### src/rtl/imem_arbiter.sv
// Arbitrates one single-ported instruction memory between fetch (port A) and loader (port B), with a B lock.
// Define IMEM_ARB_RR_EN for round-robin contention; otherwise fetch has fixed priority.
module imem_arbiter #(
    parameter int ADDR_W = 32,
    parameter int DATA_W = 32
) (
    input  logic                clk,
    input  logic                rst_n,
    input  logic                a_req,
    input  logic [ADDR_W-1:0]   a_addr,
    output logic                a_gnt,
    output logic                a_rvalid,
    output logic [DATA_W-1:0]   a_rdata,
    input  logic                b_req,
    input  logic                b_we,
    input  logic                b_lock,
    input  logic [ADDR_W-1:0]   b_addr,
    input  logic [DATA_W-1:0]   b_wdata,
    input  logic [DATA_W/8-1:0] b_wstrb,
    output logic                b_gnt,
    output logic                b_rvalid,
    output logic [DATA_W-1:0]   b_rdata,
    output logic                mem_en,
    output logic                mem_we,
    output logic [ADDR_W-1:0]   mem_addr,
    output logic [DATA_W-1:0]   mem_wdata,
    output logic [DATA_W/8-1:0] mem_wstrb,
    input  logic [DATA_W-1:0]   mem_rdata
);

    typedef enum logic {ARB, LOCK_B} state_t;

    state_t state_q, state_d;
    logic   a_wins;

`ifdef IMEM_ARB_RR_EN
    // Set when A was granted most recently; B wins the next contention.
    logic last_a_q;

    always_ff @(posedge clk or negedge rst_n) begin
        if (!rst_n) begin
            last_a_q <= 1'b1;
        end else if (a_gnt) begin
            last_a_q <= 1'b1;
        end else if (b_gnt) begin
            last_a_q <= 1'b0;
        end
    end

    assign a_wins = !last_a_q;
`else
    assign a_wins = 1'b1;
`endif

    // NOTE: sequential state uses non-blocking assignments so every flop samples pre-edge values.
    always_ff @(posedge clk or negedge rst_n) begin
        if (!rst_n) begin
            state_q <= ARB;
        end else begin
            state_q <= state_d;
        end
    end

    // NOTE: every always_comb output gets a default first so no path infers a latch.
    always_comb begin
        state_d = state_q;
        case (state_q)
            ARB:    if (b_gnt && b_lock)  state_d = LOCK_B;
            LOCK_B: if (b_gnt && !b_lock) state_d = ARB;
            default: state_d = ARB;
        endcase
    end

    // Grants are gated by rst_n so nothing reaches the memory while reset is held.
    always_comb begin
        a_gnt = 1'b0;
        b_gnt = 1'b0;
        if (rst_n) begin
            if (state_q == LOCK_B) begin
                b_gnt = b_req;
            end else if (a_req && b_req) begin
                a_gnt = a_wins;
                b_gnt = !a_wins;
            end else begin
                a_gnt = a_req;
                b_gnt = b_req;
            end
        end
    end

    always_comb begin
        mem_en    = a_gnt | b_gnt;
        mem_we    = b_gnt & b_we;
        mem_addr  = '0;
        mem_wdata = '0;
        mem_wstrb = '0;
        if (b_gnt) begin
            mem_addr  = b_addr;
            mem_wdata = b_wdata;
            if (b_we) mem_wstrb = b_wstrb;
        end else if (a_gnt) begin
            mem_addr = a_addr;
        end
    end

    // Response tag: one flop per port marks who issued last cycle's read.
    always_ff @(posedge clk or negedge rst_n) begin
        if (!rst_n) begin
            a_rvalid <= 1'b0;
            b_rvalid <= 1'b0;
        end else begin
            a_rvalid <= a_gnt;
            b_rvalid <= b_gnt & ~b_we;
        end
    end

    assign a_rdata = mem_rdata;
    assign b_rdata = mem_rdata;

endmodule
### config.mk
export PLATFORM = ihp-sg13g2
export DESIGN_NAME = imem_arbiter
export DESIGN_NICKNAME = d
export VERILOG_FILES = /design/src/rtl/imem_arbiter.sv
export SDC_FILE = /design/constraint.sdc
export NUM_CORES = 1
export LEC_CHECK = 0
export ABC_AREA = 1
export CAP_MARGIN = 15
export CORE_MARGIN = 20
export CORE_UTILIZATION = 40
export DETAILED_ROUTE_END_ITERATION = 10
export DONT_BUFFER_PORTS = 1
export PLACE_DENSITY = 0.5
export SLEW_MARGIN = 5
export SYNTH_ARGS = -nofsm -noshare
export SYNTH_HDL_FRONTEND = slang
export SYNTH_SLANG_ARGS = --single-unit
### constraint.sdc
create_clock -name clk -period 1 [get_ports clk]
set_input_delay 0.2 -clock clk [delete_from_list [all_inputs] [get_ports clk]]
set_output_delay 0.2 -clock clk [all_outputs]
set_load 0.1 [all_outputs]
==> results.ini, run 1 <==
[clock_tree]
clock_path_buffers = 2
postCtsSetupBuffers = 16
cts_root_buf = buf_4
numCtsBuffers = 3
post_cts_resized = 45
clock_sinks = 3
htree_levels = 1
hold_buffers = 0

[yosys]
synth-seq-cells = 3
synth.distinct_cells = 13
yosys_warnings = 1
yosys.area.top_type = nand3_1
synth_seq_area_share_pct = 6.84
synth_area_leaders = nand3_1, buf_1, nor2b_2
netlist.area_leader.share_pct = 27.9
syn_nets = 370
syn_area_per_cell_um2 = 9.26
synth_area_um2 = 2150
syn_inst = 232

[floorplanning]
die_x_um = 113
rows = 18
ioPinCount = 276
die_h_um = 113
start_util_pct = 43.3

[placed_design]
place_area_um2 = 4730
routabilityCongestion = 0.621
place_hpwl_mm = 11.3
place_inst = 262
port_buffers = 0
pre_cts_ws_ps = -195

[status]
stop_stage = clock tree synthesis
error_line = [ERROR DPL-0038] Utilization greater than 100%, impossible to legalize
outcome = did not finish

## cell families after synthesis
| family | count (synthesis) | share of synthesized area, % |
|---|---|---|
| and+or+nand+nor | 143 | 62.5 |
| DFF | 3 | 6.84 |
| buffers and inverters | 86 | 30.7 |
## through the flow
step | TNS, ps | hold slack, ps | util [%]
detailed placement | -6020 | 260 | 95.2
global placement | -1190 | 256 | 95.1
floorplan | -6290 | 254 | -
## cell usage after synthesis (all sizes together)
cell / instances
buf: 80
nand3: 66
nand2: 39
nor2b: 36
inv: 6
dfrbpq: 3
nor2: 2
==> inputs of run 2 (changes only) <==
- CORE_UTILIZATION: 40 -> 25
- PLACE_DENSITY: 0.5 -> unset
- PLACE_DENSITY_LB_ADDON: unset -> 0.15
==> run 2 against run 1 <==
Against the previous run: the flow now finishes, with violations (negative setup slack); area after synthesis unchanged; synthesized cell count unchanged.
==> results.ini, run 2 <==
[status]
outcome = finished with violations
violations = negative setup slack

[critical_path]
arrival_ps = 970
cp-start-kind = flip-flop
r2r_end = b_rvalid
crit_fanout = 8
rrSetupSlack_ps = 180
critPathRequiredTime_ps = 800
reg2regPathDepth = 7
criticalPathCategory = flip-flop to output pin
cp-end-kind = output pin
r2r-start = state_q

[cells_and_area]
top_regs = a_rvalid: 1 flops, b_rvalid: 1 flops, state_q: 1 flops
areaGrowthSynthToFinish_pct = 136
diodes = 0
mostFrequentLayoutCell = nand3_1
fillers = 375
fin_nets = 411
layout_common_cells = nand3_1, buf_8, buf_16
drive_gt1_share_pct = 68.0

[drt]
routed_via_density = 5.70
wl_metal2_mm = 5.92
drtIter0Drc = 58
vias = 1551
dr_wl_metal4_um = 188
drt-wirelength-per-cell_um = 38.5
ant_nets = 0
drc = 0
highest_layer = Metal5
wl_metal3_mm = 4.35
drtPass1Iterations = 4
wl_mm = 10.5

[clock_tree]
clock_sinks = 3
cts_tree = done
clock_path_buffers = 2
clkTransAtPathRegs_ps = 30
hold_buffers = 0
cts_root_buf = buf_4
htree_levels = 1
numCtsBuffers = 3
clk_latency_ps = 160

[global_route]
grt_overflow = 0
grt_start_max_net_pins = 38
grt_pass1_vias = 1566
grt_pass1_wl_mm = 14.2
grt_antenna_before_repair = 0
grt_usage_pct = 7.61

[timing]
worst_pin_slew_ps = 231
finalClockSkew_ps = 5.17
drv_fanout = 0
hold_ws_ps = 88.1
finalSetupViolCount = 72
maxSlewHeadroom_pct = 90.8
fin_ws_ps = -169
rsz0062_at_grt = yes
hold_viol = 0
period_needed_ps = 1170
max_freq_mhz = 855
maxSlewViolCount = 0
post-route-period-util_pct = 117

[yosys]
synth_area_um2 = 2150
netlist.area_leader.share_pct = 27.9
synth_compound_area_share_pct = 0
synth_seq_area_share_pct = 6.84
synth-seq-cells = 3
syn_nets = 370
synth_comb_area_leader = simple AND/OR/NAND/NOR gates
synthXorXnorAreaFrac_pct = 0
synth.distinct_cells = 13
synth_simple_gate_area_share_pct = 62.5
synth_mux_area_share_pct = 0
yosysMostFrequentCell = buf_1
yosys.area.top_type = nand3_1
syn_area_per_cell_um2 = 9.26
synth_flop_cell = dfrbpq_1
synth_area_leaders = nand3_1, buf_1, nor2b_2
syn_inst = 232
yosys_warnings = 1
synth.top_cells.by_count = buf_1, nand3_1, nand2_1

[floorplanning]
tap_cells = 0
die_h_um = 133
start_util_pct = 26.8
rows = 23
core_area_um2 = 8010
die_x_um = 133
die-area_um2 = 17600
ioPinCount = 276

[pwr]
power.leakage_nw = 288
p_per_area_nw_per_um2 = 376
power_w = 0.00191
ir_drop_mv = 4.86

[placed_design]
place_hpwl_mm = 9.09
routabilityCongestion = 0.623
pre_cts_ws_ps = -104
port_buffers = 0

[min_path]
hp-class = input pin to flip-flop
min_to = b_rvalid
hold_path_startpoint = b_we
holdPathStages = 1

[flow_run]
maxCapViolations = 0

==> run 2: cell counts after synthesis <==
No cell type changed its count.
==> run 2: final cells by class <==
| type | count | area, um2 | area share, % |
|---|---|---|---|
| clock buffers | 3 | 43.5 | 0.860 |
| clock inverters | 1 | 5.44 | 0.107 |
| inverters | 6 | 45.4 | 0.896 |
| multi-input cells | 143 | 1490 | 29.5 |
| flip-flops and latches | 3 | 149 | 2.94 |
| repair buffers | 116 | 3330 | 65.7 |
==> run 2: power breakdown <==
| part | internal (W) | switching [W] |
|---|---|---|
| sequential | 0.000175 | 0.00000307 |
| combinational | 0.000742 | 0.000820 |
| clock | 0.000112 | 0.0000532 |
==> run 2: worst max path at each step <==
| stage | from | endpoint | slack (ps) | cells past startpoint |
|---|---|---|---|---|
| detailed placement | rst_n | mem_wdata[6] | -100 | 8 |
| finish | state_q | mem_addr[11] | -170 | 7 |
| global placement | rst_n | mem_wdata[0] | -50 | 8 |
| global route | state_q | mem_addr[11] | -230 | 7 |
| floorplan | rst_n | mem_wstrb[0] | -190 | 5 |
| CTS | state_q | mem_addr[11] | -180 | 7 |
==> run 2: layer usage <==
layer / vias to the layer above / GRT usage (%)
Metal4: 2 / 0.134
Metal1: 765 / -
Metal5: - / 0
Metal2: 738 / 20.3
Metal3: 46 / 11.2
==> run 2: cells by family after synthesis <==
kind of cell / Yosys count
DFF: 3
buffers and inverters: 86
and+or+nand+nor: 143
==> run 2: timing repair <==
| item | 4_1_cts | 5_1_grt |
|---|---|---|
| endpoints found under the setup margin | 70 | 72 |
| hold endpoints to repair | 0 | 0 |
| setup buffers | 16 | 1 |
| pin swaps | 31 | 4 |
| gates resized for setup | 20 | 13 |
==> run 2: per-stage QoR <==
| stage | TNS, ps | cells | cell area, um2 | util [%] |
|---|---|---|---|---|
| finish | -8930 | 272 | 5060 | 63.2 |
| global route | -13420 | 272 | 5060 | 63.2 |
| CTS | -8990 | 274 | 5020 | 62.7 |
| detailed placement | -3010 | 255 | 4650 | 58.0 |
| global placement | -1410 | 255 | 4650 | 58.0 |
| floorplan | -6290 | 232 | 2350 | - |
==> run 2: critical path, cell delays in order, from the launching register on <==
cell	delay (ps)
dfrbpq_2	180
buf_1	70
nor2_2	90
buf_8	110
buf_16	70
nand3_1	110
nand2_2	80
buf_16	100
Note: power is estimated with default switching activity, not from simulation.
==> inputs of run 3 (changes only) <==
- ABC_CLOCK_PERIOD_IN_PS: unset -> 1000
- CORE_AREA: unset -> 20 20 111 114
- CORE_MARGIN: 20 -> unset
- CORE_UTILIZATION: 25 -> unset
- DIE_AREA: unset -> 0 0 131 134
==> run 3 against run 2 <==
Against the previous run: the flow still finishes with violations (negative setup slack); clock power about the same; first-iteration DRC count decreased by 6.9%; final area increased by 4.0%; die area decreased by 0.31%; worst setup slack got worse by 14 ps; critical path type unchanged; highest routed layer is now Metal4.
==> results.ini, run 3 (same netlist as run 2, synthesis figures left out) <==
[cells_and_area]
areaGrowthSynthToFinish_pct = 145
diodes = 0
fin_nets = 411
mostFrequentLayoutCell = nand3_1
drive_gt1_share_pct = 69.9
stdcell_area_um2 = 5270
top_regs = a_rvalid: 1 flops, b_rvalid: 1 flops, state_q: 1 flops
final_cells = 272
layout_common_cells = nand3_1, buf_16, buf_8

[clock_tree]
numCtsBuffers = 3
htree_levels = 1
clk_latency_ps = 160
clock_path_buffers = 2
hold_buffers = 0
cts_tree = done
clkTransAtPathRegs_ps = 30
cts_root_buf = buf_4
clock_sinks = 3

[placed_design]
place_area_um2 = 4690
place_hpwl_mm = 9.19
place_inst = 250
port_buffers = 0
routabilityCongestion = 0.631

[drt]
wl_mm = 10.7
drtPass1Iterations = 4
drc = 0
ant_nets = 0
drtIter0Drc = 54
vias = 1510
routed_via_density = 5.55
drt-wirelength-per-cell_um = 39.5

[critical_path]
arrival_ps = 980
rrSetupSlack_ps = 120
cp-start-kind = flip-flop
critPathRequiredTime_ps = 800
crit_fanout = 8
cp-end-kind = output pin
criticalPathCategory = flip-flop to output pin

[timing]
period_needed_ps = 1180
finalSetupViolCount = 72
post-route-period-util_pct = 118
drv_fanout = 0
maxSlewHeadroom_pct = 90.9
fin_ws_ps = -183
maxSlewViolCount = 0
worst_pin_slew_ps = 227
max_freq_mhz = 845
hold_viol = 0
rsz0062_at_grt = yes
finalClockSkew_ps = 7.18

[global_route]
grt_overflow = 0
grt_pass1_vias = 1580
grt_start_max_net_pins = 38
grt_antenna_before_repair = 0
grt_pass1_wl_mm = 14.3
grt_usage_pct = 7.78

[floorplanning]
die_x_um = 131
core_area_um2 = 8230
die-area_um2 = 17600
ioPinCount = 276
die_h_um = 134
tap_cells = 0
rows = 24
start_util_pct = 26.1

[min_path]
hp-class = input pin to flip-flop

[pwr]
power.leakage_nw = 297
ir_drop_mv = 3.00
p_per_area_nw_per_um2 = 374

[status]
outcome = finished with violations
violations = negative setup slack

[flow_run]
maxCapViolations = 0

-- run 3: final timing paths --
path                                to  startpoint  cells past startpoint
hold / removal                b_rvalid        b_we                      1
setup / recovery           mem_addr[2]     state_q                      9
setup reg to reg              b_rvalid     state_q                      9
max in group asynchronous     b_rvalid       rst_n                      0
min in group asynchronous     a_rvalid       rst_n                      0
hold reg to reg                state_q     state_q                      4
-- run 3: per-stage QoR --
stage / hold slack [ps] / power, W / TNS (ps) / worst slack [ps] / util [%]
5_1_grt: 93.6 / 0.00202 / -12350 / -233 / 64.0
3_3_place_gp: 258 / 0.00165 / -1210 / -70.1 / 56.9
3_5_place_dp: 258 / 0.00167 / -4450 / -201 / 57.0
2_1_floorplan: 254 / 0.00147 / -6290 / -188 / -
6_report: 96.6 / 0.00197 / -8810 / -183 / 64.0
4_1_cts: 97.2 / 0.00194 / -8800 / -196 / 62.5
-- run 3: critical path, cell delays in order (launching register included) --
cell and delay (ps):
dfrbpq_2 190, inv_2 30, nand2_2 60, buf_8 90
buf_16 70, buf_16 70, buf_16 70, nand3_1 40
nand2_2 80, buf_16 110
-- run 3: repair_timing --
item	in CTS	in global routing
endpoints found under the hold margin	0	0
setup buffers	15	4
pin swaps	30	6
resized for setup	29	10
endpoints found under the setup margin	69	72
-- run 3: final cells by class --
| cell class | instances | area (um2) |
|---|---|---|
| repair buffers | 116 | 3510 |
| fillers | 371 | 2960 |
| multi-input cells | 143 | 1500 |
| flip-flops and latches | 3 | 149 |
| inverters | 6 | 59.9 |
| clock buffers | 3 | 43.5 |
| clock inverters | 1 | 5.44 |
-- run 3: power breakdown --
part           switching, W  total, W  internal (W)
Sequential       0.00000297  0.000178      0.000175
Clock             0.0000512  0.000163      0.000112
Combinational      0.000833   0.00163      0.000795
-- run 3: metal layers --
layer | up-vias | track usage, % | wire, um
Metal5 | - | 0 | 0
Metal4 | 0 | 0.330 | 175
Metal3 | 36 | 11.7 | 4500
Metal2 | 711 | 20.4 | 6060
Metal1 | 763 | - | -
==> inputs of run 4 (changes only) <==
- REMOVE_ABC_BUFFERS: unset -> 1
==> run 4 against run 3 <==
Against the previous run: the flow still finishes with violations (negative setup slack); final area shrank 15%; first-iteration DRC count grew 83%; total power decreased by 11%; worst hold slack better by 6.7 ps; non-clock buffer count rose by 3; core utilization is 9.4 points lower; final cell count is 1.1% higher; die area unchanged; sequential power hardly changed; global-route usage increased by 1.1 points; via count rose by 8.4%; maximum frequency rose by 1.9%.
==> results.ini, run 4 (same netlist as run 2, synthesis figures left out) <==
[clock_tree]
numCtsBuffers = 3
cts_root_buf = buf_4
clk_latency_ps = 150
htree_levels = 1
clock_path_buffers = 2
clock_sinks = 3
clkTransAtPathRegs_ps = 30
cts_tree = done

[critical_path]
endpoint = mem_addr[23]
arrival_ps = 960
crit_fanout = 8
reg2regPathDepth = 6
critPathRequiredTime_ps = 800
cp-end-kind = output pin
r2r_end = a_rvalid
cp-start-kind = flip-flop
startpoint = state_q
criticalPathCategory = flip-flop to output pin
rrSetupSlack_ps = 260
r2r-start = state_q

[drt]
wl_mm = 12.2
routed_via_density = 5.95
drt-wirelength-per-cell_um = 44.3
drtIter0Drc = 99
vias = 1637
drc = 0
ant_nets = 0
drtPass1Iterations = 4

[pwr]
power_w = 0.00175
ir_drop_mv = 3.33
power.leakage_nw = 314
p_per_area_nw_per_um2 = 390

[global_route]
grt_pass1_vias = 1643
grt_usage_pct = 8.83
grt_antenna_before_repair = 0
grt_start_max_net_pins = 38
grt_overflow = 0
grt_pass1_wl_mm = 15.5

[status]
violations = negative setup slack
outcome = finished with violations

[placed_design]
place_inst = 253
place_hpwl_mm = 10.7
routabilityCongestion = 0.694
place_area_um2 = 3770
port_buffers = 0

[timing]
drv_fanout = 0
maxSlewHeadroom_pct = 91.4
fin_tns_setup_ps = -8010
hold_viol = 0
maxSlewViolCount = 0
worst_pin_slew_ps = 215
max_freq_mhz = 861
post-route-period-util_pct = 116
period_needed_ps = 1160
fin_ws_ps = -161
finalSetupViolCount = 72
finalClockSkew_ps = 1.61
rsz0062_at_grt = yes

[floorplanning]
die-area_um2 = 17600
core_area_um2 = 8230
rows = 24
die_h_um = 134
ioPinCount = 276
tap_cells = 0
start_util_pct = 26.1
die_x_um = 131

[min_path]
hp-class = input pin to flip-flop

[cells_and_area]
top_regs = a_rvalid: 1 flops, b_rvalid: 1 flops, state_q: 1 flops
stdcell_area_um2 = 4500
diodes = 0
utilization_pct = 54.6
final_cells = 275
multi_input_area_um2 = 1450
register_area_um2 = 149
areaGrowthSynthToFinish_pct = 109
fillers = 444
fin_nets = 414
layout_common_cells = buf_8, nand3_1, nor2b_2
drive_gt1_share_pct = 64.7
mostFrequentLayoutCell = buf_8

[flow_run]
maxCapViolations = 0

## run 4: stage by stage
step           setup slack [ps]  hold WS (ps)
6_report                   -161           103
5_1_grt                    -219          98.8
4_1_cts                    -173           103
3_5_place_dp               -160           262
3_3_place_gp              -16.4           258
2_1_floorplan              -974           254
## run 4: worst min path at each step
| stage | startpoint | endpoint | slack (ps) | depth (start not counted) |
|---|---|---|---|---|
| final | b_we | b_rvalid | 100 | 1 |
| after global routing | b_we | b_rvalid | 100 | 1 |
| after floorplan | b_we | b_rvalid | 250 | 1 |
| after detailed placement | b_we | b_rvalid | 260 | 1 |
| after CTS | b_we | b_rvalid | 100 | 1 |
| after global placement | b_we | b_rvalid | 260 | 1 |
## run 4: final cells by class
class	count	share of cell area (%)
inverter	6	1.25
sequential	3	3.31
multi-input combinational	143	32.3
clock inverter	1	0.121
clock buffer	3	0.969
timing repair buffer	119	62.1
## run 4: worst max-delay path: stages (launching register included)
cell and delay, ps:
dfrbpq_2 190, buf_1 70, nor2_2 60, buf_8 90, buf_16 70, buf_16 70, nand3_1 80, nand2_1 70
buf_8 110
## run 4: timing repair
action	4_1_cts	5_1_grt
hold buffers	0	0
hold endpoints to repair	0	0
setup endpoints to repair	72	72
setup buffers	14	4
resized for setup	48	23
pin swaps	24	10
## run 4: power by group
part	total (W)	switching, W	internal, W
registers	0.000178	0.00000267	0.000175
clock network	0.000151	0.0000394	0.000112
logic	0.00142	0.000796	0.000626
## run 4: layer usage
metal	share of wire, %	track usage (%)	wire length [um]	vias up
Metal1	-	-	-	770
Metal2	38	15.6	4590	759
Metal5	9.0	2.90	1100	-
Metal3	52	16.2	6330	64
Metal4	1.3	0	154	44
